### src/rtl/mem_port_arbiter_pkg.sv
// Shared types for the main-memory port arbiter: FSM states, grant owner and MemoryOp encodings.
package mem_port_arbiter_pkg;

  typedef enum logic [2:0] {
    IDLE   = 3'd0,
    BUSY_I = 3'd1,
    BUSY_D = 3'd2,
    RESP_I = 3'd3,
    RESP_D = 3'd4
  } arb_state_t;

  typedef enum logic {
    GRANT_I = 1'b0,
    GRANT_D = 1'b1
  } grant_t;

  // MemoryOp encodings; bit 2 selects zero-extension for sub-word loads
  typedef enum logic [2:0] {
    MEMOP_BYTE  = 3'b000,
    MEMOP_HALF  = 3'b001,
    MEMOP_WORD  = 3'b010,
    MEMOP_BYTEU = 3'b100,
    MEMOP_HALFU = 3'b101
  } memory_op_e;

  function automatic grant_t otherSide(input grant_t g);
    return (g == GRANT_I) ? GRANT_D : GRANT_I;
  endfunction

endpackage

### src/rtl/mem_port_arbiter_rr.sv
// Two-way round-robin picker: a lone request wins outright, on contention the side
// that did not win last time goes next.
module rr_grant2
  import mem_port_arbiter_pkg::*;
(
  input  logic   iReq,
  input  logic   dReq,
  input  grant_t lastGrant,
  output logic   grantValid,
  output grant_t grant
);

  // Combinational pick from the current requests and the previous owner
  always_comb begin
    grantValid = iReq | dReq;
    grant      = otherSide(lastGrant);
    if (iReq && !dReq) begin
      grant = GRANT_I;
    end else if (dReq && !iReq) begin
      grant = GRANT_D;
    end else begin
      grant = otherSide(lastGrant);
    end
  end

endmodule

### src/rtl/mem_port_arbiter.sv
// Arbitrates the shared main-memory port between fetch refills and memory-stage loads/stores.
// Optional watchdog: define MEM_ARB_TIMEOUT_EN to abort a transaction after TIMEOUT_CYCLES BUSY cycles.
module mem_port_arbiter
  import mem_port_arbiter_pkg::*;
#(
  parameter int DATA_WIDTH     = 32,
  parameter int ADDR_WIDTH     = 32,
  parameter int TIMEOUT_CYCLES = 64
) (
  input  logic                  clk,
  input  logic                  rst_n,
  input  logic                  i_req,
  input  logic [ADDR_WIDTH-1:0] i_addr,
  output logic [DATA_WIDTH-1:0] i_rdata,
  output logic                  i_done,
  input  logic                  d_req,
  input  logic                  d_we,
  input  logic [2:0]            d_op,
  input  logic [ADDR_WIDTH-1:0] d_addr,
  input  logic [DATA_WIDTH-1:0] d_wdata,
  output logic [DATA_WIDTH-1:0] d_rdata,
  output logic                  d_done,
  output logic                  mem_req,
  output logic                  mem_we,
  output logic [2:0]            mem_op,
  output logic [ADDR_WIDTH-1:0] mem_addr,
  output logic [DATA_WIDTH-1:0] mem_wdata,
  input  logic [DATA_WIDTH-1:0] mem_rdata,
  input  logic                  mem_ready,
  output logic                  err
);

  arb_state_t            state_r;
  grant_t                lastGrant_r;
  grant_t                grant_s;
  logic                  grantValid_s;
  logic                  busy_s;
  logic                  complete_s;
  logic                  timeout_s;
  logic [DATA_WIDTH-1:0] respData_s;

  logic                  memReq_r;
  logic                  memWe_r;
  logic [2:0]            memOp_r;
  logic [ADDR_WIDTH-1:0] memAddr_r;
  logic [DATA_WIDTH-1:0] memWdata_r;
  logic [DATA_WIDTH-1:0] iRdata_r;
  logic [DATA_WIDTH-1:0] dRdata_r;
  logic                  iDone_r;
  logic                  dDone_r;

  rr_grant2 uRrGrant (
    .iReq       (i_req),
    .dReq       (d_req),
    .lastGrant  (lastGrant_r),
    .grantValid (grantValid_s),
    .grant      (grant_s)
  );

  // lastGrant_r doubles as the owner of the transaction in flight
  assign busy_s     = (state_r == BUSY_I) || (state_r == BUSY_D);
  assign complete_s = busy_s && (mem_ready || timeout_s);
  assign respData_s = mem_ready ? mem_rdata : {DATA_WIDTH{1'b0}};

`ifdef MEM_ARB_TIMEOUT_EN
  localparam int CNT_W = $clog2(TIMEOUT_CYCLES + 1);

  logic [CNT_W-1:0] busyCnt_r;
  logic             err_r;

  assign timeout_s = (busyCnt_r == CNT_W'(TIMEOUT_CYCLES - 1));

  // Watchdog counter: zero outside BUSY, so it is clear on the first cycle after a grant
  always_ff @(posedge clk) begin
    if (!rst_n) begin
      busyCnt_r <= {CNT_W{1'b0}};
    end else if (busy_s) begin
      busyCnt_r <= busyCnt_r + CNT_W'(1);
    end else begin
      busyCnt_r <= {CNT_W{1'b0}};
    end
  end

  // Sticky timeout flag, cleared only by reset
  always_ff @(posedge clk) begin
    if (!rst_n) begin
      err_r <= 1'b0;
    end else if (busy_s && timeout_s && !mem_ready) begin
      err_r <= 1'b1;
    end else begin
      err_r <= err_r;
    end
  end

  assign err = err_r;
`else
  assign timeout_s = 1'b0;
  assign err       = 1'b0;
`endif

  // Arbitration FSM; every requester- and memory-facing output is a register
  always_ff @(posedge clk) begin
    if (!rst_n) begin
      state_r     <= IDLE;
      lastGrant_r <= GRANT_D;
      memReq_r    <= 1'b0;
      memWe_r     <= 1'b0;
      memOp_r     <= 3'b000;
      memAddr_r   <= {ADDR_WIDTH{1'b0}};
      memWdata_r  <= {DATA_WIDTH{1'b0}};
      iRdata_r    <= {DATA_WIDTH{1'b0}};
      dRdata_r    <= {DATA_WIDTH{1'b0}};
      iDone_r     <= 1'b0;
      dDone_r     <= 1'b0;
    end else begin
      iDone_r <= 1'b0;
      dDone_r <= 1'b0;
      case (state_r)
        IDLE: begin
          if (grantValid_s) begin
            lastGrant_r <= grant_s;
            memReq_r    <= 1'b1;
            if (grant_s == GRANT_I) begin
              state_r    <= BUSY_I;
              memWe_r    <= 1'b0;
              memOp_r    <= MEMOP_WORD;
              memAddr_r  <= i_addr;
              memWdata_r <= {DATA_WIDTH{1'b0}};
            end else begin
              state_r    <= BUSY_D;
              memWe_r    <= d_we;
              memOp_r    <= d_op;
              memAddr_r  <= d_addr;
              memWdata_r <= d_wdata;
            end
          end
        end
        BUSY_I: begin
          if (complete_s) begin
            memReq_r <= 1'b0;
            state_r  <= RESP_I;
            iDone_r  <= 1'b1;
            iRdata_r <= respData_s;
          end
        end
        BUSY_D: begin
          if (complete_s) begin
            memReq_r <= 1'b0;
            state_r  <= RESP_D;
            dDone_r  <= 1'b1;
            // Stores leave the last load data visible to the memory stage
            if (!memWe_r) begin
              dRdata_r <= respData_s;
            end
          end
        end
        RESP_I, RESP_D: begin
          state_r <= IDLE;
        end
        default: begin
          state_r  <= IDLE;
          memReq_r <= 1'b0;
        end
      endcase
    end
  end

  assign mem_req   = memReq_r;
  assign mem_we    = memWe_r;
  assign mem_op    = memOp_r;
  assign mem_addr  = memAddr_r;
  assign mem_wdata = memWdata_r;
  assign i_rdata   = iRdata_r;
  assign d_rdata   = dRdata_r;
  assign i_done    = iDone_r;
  assign d_done    = dDone_r;

endmodule

### config.mk
export PLATFORM = ihp-sg13g2
export DESIGN_NAME = mem_port_arbiter
export DESIGN_NICKNAME = d
export VERILOG_FILES = /design/src/rtl/mem_port_arbiter_pkg.sv /design/src/rtl/mem_port_arbiter_rr.sv /design/src/rtl/mem_port_arbiter.sv
export SDC_FILE = /design/constraint.sdc
export NUM_CORES = 1
export LEC_CHECK = 0
export BUFFER_PORTS_ARGS = -buffer_cell sg13g2_buf_2
export CORE_UTILIZATION = 50
export CTS_BUF_LIST = sg13g2_buf_4
export CTS_CLUSTER_SIZE = 6
export DETAILED_ROUTE_END_ITERATION = 7
export PLACE_DENSITY = 0.88
export SLEW_MARGIN = 25
export SYNTH_ARGS = -nofsm -noshare
export SYNTH_HDL_FRONTEND = slang
export SYNTH_HIERARCHICAL = 1
export SYNTH_SLANG_ARGS = --single-unit
### constraint.sdc
create_clock -name clk -period 1.3 [get_ports clk]
set_input_delay 0.13 -clock clk [delete_from_list [all_inputs] [get_ports clk]]
set_output_delay 0.13 -clock clk [all_outputs]
set_load 0.01 [all_outputs]
==> flow_summary.ini, run 1 <==
[run_status]
status = finished with violations
violations = max-fanout violations

[sta]
hold_ws_ns = 0.0445
setup-tns-final_ns = 0
tightest_slew_ns = 0.213
period_minus_slack_ns = 1.22
post-route-period-util_pct = 94.0
rsz0062_at_grt = no
finalSetupViolCount = 0
finClkSkew_ns = 0.0152
max_freq_mhz = 818
final_max_slew_viol_count = 0
maxSlewHeadroom_pct = 91.5
drv_fanout = 1
hold_violations = 0

[final_layout]
diodes = 0
post-route-util_pct = 74.7
multi_input_comb_area_um2 = 4850
seq_area_um2 = 6810
areaGrowthSynthToFinish_pct = 46.8
nFillCells = 959
final_cells = 1264
drive_gt1_share_pct = 28.7
final_nets = 1392

[floorplanning]
initial_core_util_pct = 50.9
dieArea_um2 = 37000
die_w_um = 192
rows = 41
taps = 0
fp.dieH_um = 192
ios = 273
core_area_um2 = 24300

[worst_hold_path]
whs_path_depth = 4
worstHoldEndpoint = mem_addr[20]
hold_start = d_addr[20]
worst_hold_path_type = input port to flip-flop

[synth]
synth_area_um2 = 12400
synth.area.top_cells = dfrbpq_1 (55%), mux2_1 (9.1%), a21oi_1 (7.6%)
syn_avg_cell_area_um2 = 18.1
synth_comb_area_leader = simple AND/OR/NAND/NOR gates
synth_compound_area_share_pct = 12.8
yosys.cell_types.count = 26
synthCells = 685
synth_seq_cells = 139
yosys_warnings = 4
synth_xor_area_share_pct = 0
synth_top_area_cell = dfrbpq_1
synthSimpleGateAreaFrac_pct = 16.9
ys_seq_area_share_pct = 55.0
synth_mux_area_share_pct = 9.41
synth_top_area_share_pct = 55.0

[grt]
grt-ovfl-total = 0
grt_pass1_vias = 7308
grt_max_degree = 17
grt_pass1_wl_um = 53000
grt_usage_pct = 12.7
antenna_found_initial = 0

[detailed_routing]
drt_iter0_drc = 588
vias = 7206
drc = 0
detail_route.wl_per_cell_um = 28.2
dr.pass1.iters = 5
wl_um = 35600
viasPerCell = 5.70
ant_nets = 0

[power_and_ir_drop]
ir_worst_vdd_uv = 9910
finalPower_mw = 11.1
p_leak_nw = 541
power_density_nw_per_um2 = 609

[setup_path]
cpMaxStageDelayCell = dfrbpq_1
path_cells = nand2b_1 -> a21oi_1 -> buf_8 -> buf_1 -> buf_2 -> nand4_1 -> a21oi_1
r2r_start = lastGrant_r
cp_common_cell = a21oi_1
crit_buf_inv = 3
cp_top_family = buffers and inverters
cpPeakStageDelay_ns = 0.20
crit_type = flip-flop to flip-flop
start_kind = flip-flop
cp_max_fo = 8
reg2reg_to = mem_wdata[18]
rrSetupSlack_ns = 0.08
end_kind = flip-flop
arrival_ns = 1.48
rr_worst_depth = 7
path_depth = 7
cp_data_required_time_ns = 1.56

[clock_network]
cts.path.max_buffers = 3
cts_max_level = 5
clk_pin_slew_ns = 0.04
cts_buffers = 49
tritoncts = built
cts-root-buf = buf_4
clock_latency_ns = 0.39
cts_sinks = 139
postCtsSetupBuffers = 0

[place]
port_buffers = 271
placed_cells = 1135
gp_congestion = 0.617
place_hpwl_um = 25300

[run]
maxCapViolations = 0
-- cells in the final DEF (no fill, tap or decap), types with 5 or more instances in the layout --
master	netlist	final
a21oi_1	104	104
and2_1	64	64
buf_1	63	87
buf_2	13	289
buf_4	1	59
buf_8	5	8
dfrbpq_1	139	139
dlygate4sd3_1	0	69
inv_1	2	13
mux2_1	62	62
nand2b_1	7	7
nand3_1	34	34
nand4_1	35	35
nor2b_1	5	5
nor3_1	70	68
o21ai_1	69	69
tiehi	1	139
-- cells by family after synthesis --
group | after synthesis
buffers and inverters | 84
other | 2
AND/OR/NAND/NOR | 222
multiplexers | 64
AO/OA/AOI/OAI | 174
flip-flops | 139
-- worst register-to-register path, stage by stage, from the launching register on --
cell	delay, ns
dfrbpq_1	0.20
nand2b_1	0.09
a21oi_1	0.12
buf_8	0.12
buf_1	0.15
buf_2	0.15
nand4_1	0.13
a21oi_1	0.11
-- cell type report --
type,instances,area share (%)
Tie cell,140,5.59
Timing Repair Buffer,463,25.9
Inverter,2,0.0599
Clock inverter,11,0.329
Multi-Input combinational cell,460,26.7
Sequential cell,139,37.5
Clock buffer,49,3.91
-- cells in the mapped netlist --
master      n
nand2_1     1
tiehi       1
nand2_2     1
buf_8       5
or2_2       1
nand2b_1    7
buf_2      13
nor2b_1     5
buf_4       1
inv_1       2
o21ai_1    69
nor3_1     70
mux2_1     62
nor4_2      1
nand4_1    35
dfrbpq_1  139
and2_1     64
nor4_1      1
or2_1       1
buf_1      63
mux2_2      2
nand3_1    34
a21o_1      1
tielo       1
a21oi_1   104
nor2_1      1
-- stage by stage --
step | setup WS, ns | instance area [µm²]
after floorplan | 0.216 | 13400
after global placement | 0.142 | 16200
after detailed placement | 0.0890 | 16200
after CTS | 0.0587 | 18100
after global routing | 0.00504 | 18200
final | 0.0782 | 18200
-- how the worst max path moves through the flow --
stage,start,endpoint
6_report,lastGrant_r,mem_wdata[18]
5_1_grt,lastGrant_r,mem_addr[17]
4_1_cts,lastGrant_r,mem_wdata[6]
3_5_place_dp,lastGrant_r,mem_wdata[11]
3_3_place_gp,lastGrant_r,mem_addr[14]
2_1_floorplan,lastGrant_r,mem_addr[10]
-- layer usage --
| metal | global-route usage [%] | vias up | wire (µm) |
|---|---|---|---|
| Metal1 | - | 3571 | - |
| Metal2 | 32.8 | 3319 | 18500 |
| Metal3 | 18.6 | 308 | 14800 |
| Metal4 | 0.952 | 8 | 2210 |
| Metal5 | 0 | - | 108 |
-- report_power, final --
group / switching (mW) / internal [mW]
sequential: 0.155 / 6.27
combinational: 1.10 / 0.966
clock: 1.18 / 1.40
-- sequential cells by signal (all words and copies together), names as in the netlist, 3 cells and up --
| name | count |
|---|---|
| d_rdata | 32 |
| mem_op | 3 |
| mem_addr | 32 |
| state_r | 3 |
| i_rdata | 32 |
| mem_wdata | 32 |
-- what timing repair did --
item,4_1_cts,5_1_grt
endpoints found under the hold margin,98,0
setup endpoints to repair,0,12
hold buffers,69,0
gates resized for setup,0,7
Note: power is estimated with default switching activity, not from simulation.
==> inputs of run 2 (changes only) <==
--- a/config.mk
+++ b/config.mk
@@ -11,4 +11,5 @@
 export CTS_CLUSTER_SIZE = 6
 export DETAILED_ROUTE_END_ITERATION = 7
+export GPL_TIMING_DRIVEN = 0
 export PLACE_DENSITY = 0.88
 export SLEW_MARGIN = 25
==> constraint.sdc (replaced) <==
create_clock -name clk -period 1.3 [get_ports clk]
set_input_delay 0.26 -clock clk [delete_from_list [all_inputs] [get_ports clk]]
set_output_delay 0.26 -clock clk [all_outputs]
set_load 0.01 [all_outputs]
==> flow_summary.ini, run 2 (synthesized netlist as in run 1, its figures left out) <==
[place]
port_buffers = 270
placed_cells = 1162
gp_congestion = 0.598
place_area_um2 = 16300
place_hpwl_um = 26700

[sta]
maxSlewHeadroom_pct = 92.0
hold_violations = 0
max_freq_mhz = 791
period_minus_slack_ns = 1.26
finClkSkew_ns = 0.0130
post-route-period-util_pct = 97.2
hold_ws_ns = 0.0522
drv_fanout = 1
final_max_slew_viol_count = 0
finalSetupViolCount = 0
tightest_slew_ns = 0.201

[floorplanning]
die_w_um = 192
core_area_um2 = 24300
taps = 0
dieArea_um2 = 37000
rows = 41
fp.dieH_um = 192
ios = 273
initial_core_util_pct = 50.9

[detailed_routing]
vias = 6759
ant_nets = 0
viasPerCell = 5.52
detail_route.wl_per_cell_um = 27.4
wl_metal3_um = 15200
wl_metal2_um = 17500
top_layer = Metal5
wl_metal4_um = 867
dr.pass1.iters = 4
drt_iter0_drc = 392
wl_um = 33500
drc = 0

[grt]
grt_usage_pct = 11.8
antenna_found_initial = 0
grt_pass1_wl_um = 49700
grt-ovfl-total = 0
grt_max_degree = 17
grt_pass1_vias = 7068

[setup_path]
cp_data_required_time_ns = 1.53
start_kind = flip-flop
r2r_start = state_r[0]
end_kind = flip-flop
crit_type = flip-flop to flip-flop
crit_path_start = state_r[0]
cpPeakStageDelay_ns = 0.18
cpMaxStageDelayCell = dfrbpq_1
arrival_ns = 1.50
cp_max_fo = 8
path_cells = buf_4 -> buf_2 -> or2_2 -> buf_2 -> buf_1 -> buf_4 -> o21ai_1 -> a21oi_1

[run]
maxCapViolations = 0

[clock_network]
postCtsHoldBufs = 0
cts-root-buf = buf_4
cts_sinks = 139
clock_latency_ns = 0.39
cts_buffers = 49
tritoncts = built
cts_max_level = 5
clk_pin_slew_ns = 0.04
cts.path.max_buffers = 3

[worst_hold_path]
worst_hold_path_type = input port to flip-flop
hold_start = mem_rdata[3]

[final_layout]
diodes = 0
final_nets = 1353
final_cells = 1225
final_cell_mix = buf_2 (308), tiehi (139), dfrbpq_1 (138), a21oi_1 (103), buf_1 (98)
layout_commonest_cell = buf_2
areaGrowthSynthToFinish_pct = 39.9
final_cell_area_um2 = 17300
drive_gt1_share_pct = 31.3

[run_status]
violations = max-fanout violations
status = finished with violations

[power_and_ir_drop]
ir_worst_vdd_uv = 9930
power_density_nw_per_um2 = 635
finalPower_mw = 11.0
p_leak_nw = 550
## run 2: cell type report
class,count,area [µm²]
Multi-Input combinational cell,460,4860
Tie cell,140,1020
Sequential cell,139,6810
Buffer,82,748
Timing Repair Buffer,342,3110
Clock inverter,11,59.9
Fill cell,1145,7000
Inverter,2,10.9
Clock buffer,49,711
## run 2: worst paths after layout
kind	slack, ns	end	cells past startpoint
max	0.04	mem_wdata[10]	8
min	0.05	i_rdata[3]	3
max reg2reg	0.04	mem_wdata[10]	8
min reg2reg	0.30	mem_addr[16]	2
## run 2: routing by layer
metal	track usage, %	up-vias
Metal5	0	-
Metal4	0.277	5
Metal3	18.9	146
Metal2	29.1	3131
Metal1	-	3477
## run 2: worst max-delay path: cells and delay by family (launching register included)
kind / cells / cell delay, ns
buffers and inverters: 5 / 0.62
AO/OA/AOI/OAI: 2 / 0.21
flip-flops: 1 / 0.18
AND/OR/NAND/NOR: 1 / 0.10
## run 2: power breakdown
group / total [mW] / internal [mW] / switching [mW]
clock network: 2.55 / 1.40 / 1.15
logic: 2.05 / 0.923 / 1.13
registers: 6.40 / 6.27 / 0.126
total: 11.0 / 8.59 / 2.40
## run 2: what timing repair did
action,CTS,global route
setup endpoints to repair,108,95
pin swaps,2,2
resized for setup,15,39
setup buffers,3,0
## run 2: through the flow
| step | util (%) | setup TNS, ns | worst slack [ns] |
|---|---|---|---|
| 2_1_floorplan | - | 0 | 0.154 |
| 3_3_place_gp | 65.1 | -2.04 | -0.0796 |
| 3_5_place_dp | 67.1 | -17.71 | -0.316 |
| 4_1_cts | 70.6 | 0 | 0.0128 |
| 5_1_grt | 71.2 | -0.119 | -0.0234 |
| 6_report | 71.2 | 0 | 0.0365 |
==> inputs of run 3 (changes only) <==
Settings changed: SETUP_SLACK_MARGIN set to 0.2.
==> flow_summary.ini, run 3 (synthesized netlist as in run 1, its figures left out) <==
[run_status]
status = finished with violations
violations = max-fanout violations

[setup_path]
crit_path_start = lastGrant_r
crit_type = flip-flop to flip-flop
r2r_start = lastGrant_r
rr_worst_depth = 8
cp_data_required_time_ns = 1.58
arrival_ns = 1.46
cp_max_fo = 8
start_kind = flip-flop
end_kind = flip-flop

[power_and_ir_drop]
swShare_pct = 22.5
power_frac_comb_pct = 23.2
power_frac_clock_pct = 22.1
p_switching_mw = 2.63
ir_worst_vdd_uv = 8100
power_density_nw_per_um2 = 626
pwr-share-seq_pct = 54.7
finalPower_mw = 11.7
p_int_mw = 9.08
p_leak_nw = 518

[grt]
grt_max_degree = 17
grt_usage_pct = 12.3
grt_pass1_wl_um = 51500
grt_pass1_vias = 7180
antenna_found_initial = 0
grt-ovfl-total = 0

[worst_hold_path]
whs_path_depth = 3
hold_start = mem_rdata[25]
worst_hold_path_type = input port to flip-flop

[place]
place_hpwl_um = 27600
place_area_um2 = 16300
gp_congestion = 0.606
port_buffers = 270

[clock_network]
clock_latency_ns = 0.40
cts.path.max_buffers = 3
cts-root-buf = buf_4
clk_pin_slew_ns = 0.05
tritoncts = built
cts_sinks = 139
cts_max_level = 5
postCtsHoldBufs = 0
cts_buffers = 49

[detailed_routing]
ant_nets = 0
wl_um = 37200
dr.pass1.iters = 5
drt_iter0_drc = 508
vias = 7088
drc = 0
detail_route.wl_per_cell_um = 30.0
viasPerCell = 5.72

[final_layout]
diodes = 0
post-route-util_pct = 76.9
drive_gt1_share_pct = 37.2
areaGrowthSynthToFinish_pct = 51.0
layout_commonest_cell = buf_2
final_cell_mix = buf_2 (290), tiehi (139), dfrbpq_1 (137), a21oi_1 (101), buf_4 (71)
final_nets = 1367
final_cell_area_um2 = 18700

[floorplanning]
core_area_um2 = 24300
fp.dieH_um = 192
dieArea_um2 = 37000
taps = 0
rows = 41
ios = 273
initial_core_util_pct = 50.9
die_w_um = 192

[sta]
hold_ws_ns = 0.0426
drv_fanout = 1
rsz0062_at_grt = yes
tightest_slew_ns = 0.205
setup-tns-final_ns = 0
maxSlewHeadroom_pct = 91.8
period_minus_slack_ns = 1.18
post-route-period-util_pct = 91.0
final_max_slew_viol_count = 0
max_freq_mhz = 845
finalSetupViolCount = 0
finClkSkew_ns = 0.0124
hold_violations = 0

[run]
maxCapViolations = 0
run 3: cell count changes in the layout (fill, tap and decap cells not counted), moves of 2 or more:
cell	change
buf_4	+14
a21oi_1	-2
nor2b_2	+2
nor3_2	+28
nor2b_1	-2
a21oi_2	+2
buf_16	+9
nor3_1	-28
buf_1	-30
buf_8	+39
buf_2	-18
run 3: critical path: stages (launching register included):
cell      delay (ns)
dfrbpq_2        0.20
nand2b_1        0.12
a21oi_2         0.10
buf_8           0.11
buf_4           0.11
buf_8           0.09
mux2_1          0.19
nor3_2          0.10
nor3_1          0.05
run 3: per-stage QoR:
stage | worst slack, ns | cells
final | 0.117 | 1239
after global routing | 0.0668 | 1239
after CTS | 0.180 | 1225
after detailed placement | -0.329 | 1162
after global placement | -0.0429 | 1093
after floorplan | 0.231 | 823
run 3: power by group through the flow:
stage               logic, mW  registers [mW]  clock network (mW)
detailed placement       1.93            6.46                   0
global placement         1.75            6.45                   0
finish                   2.71            6.40                2.59
CTS                      2.21            6.40                2.59
floorplan               0.995            6.51                   0
global route             2.87            6.42                2.81
run 3: final cells by class:
cell class	count	area [µm²]
clock inverters	11	59.9
repair buffers	356	3840
clock buffers	49	711
inverters	2	10.9
fillers	961	5630
flip-flops and latches	139	6810
tie cells	140	1020
multi-input cells	460	5080
plain buffers	82	1160
run 3: layer usage:
metal,track usage (%),up-vias,wire [µm],part of all wire (%)
Metal4,0.217,7,1410,3.8
Metal1,-,3524,-,-
Metal2,30.6,3310,19700,53
Metal5,0,-,20,0.054
Metal3,19.5,247,16100,43
run 3: worst paths after layout:
path              slack [ns]      endpoint
setup reg to reg        0.12  mem_addr[27]
hold reg to reg         0.29  mem_addr[25]
setup / recovery        0.12  mem_addr[27]
hold / removal          0.04   i_rdata[25]
run 3: what timing repair did:
action	4_1_cts	5_1_grt
setup endpoints to repair	130	117
gates resized for setup	127	105
endpoints found under the hold margin	0	0
gates cloned	0	0
pin swaps	21	43
setup buffers	3	14
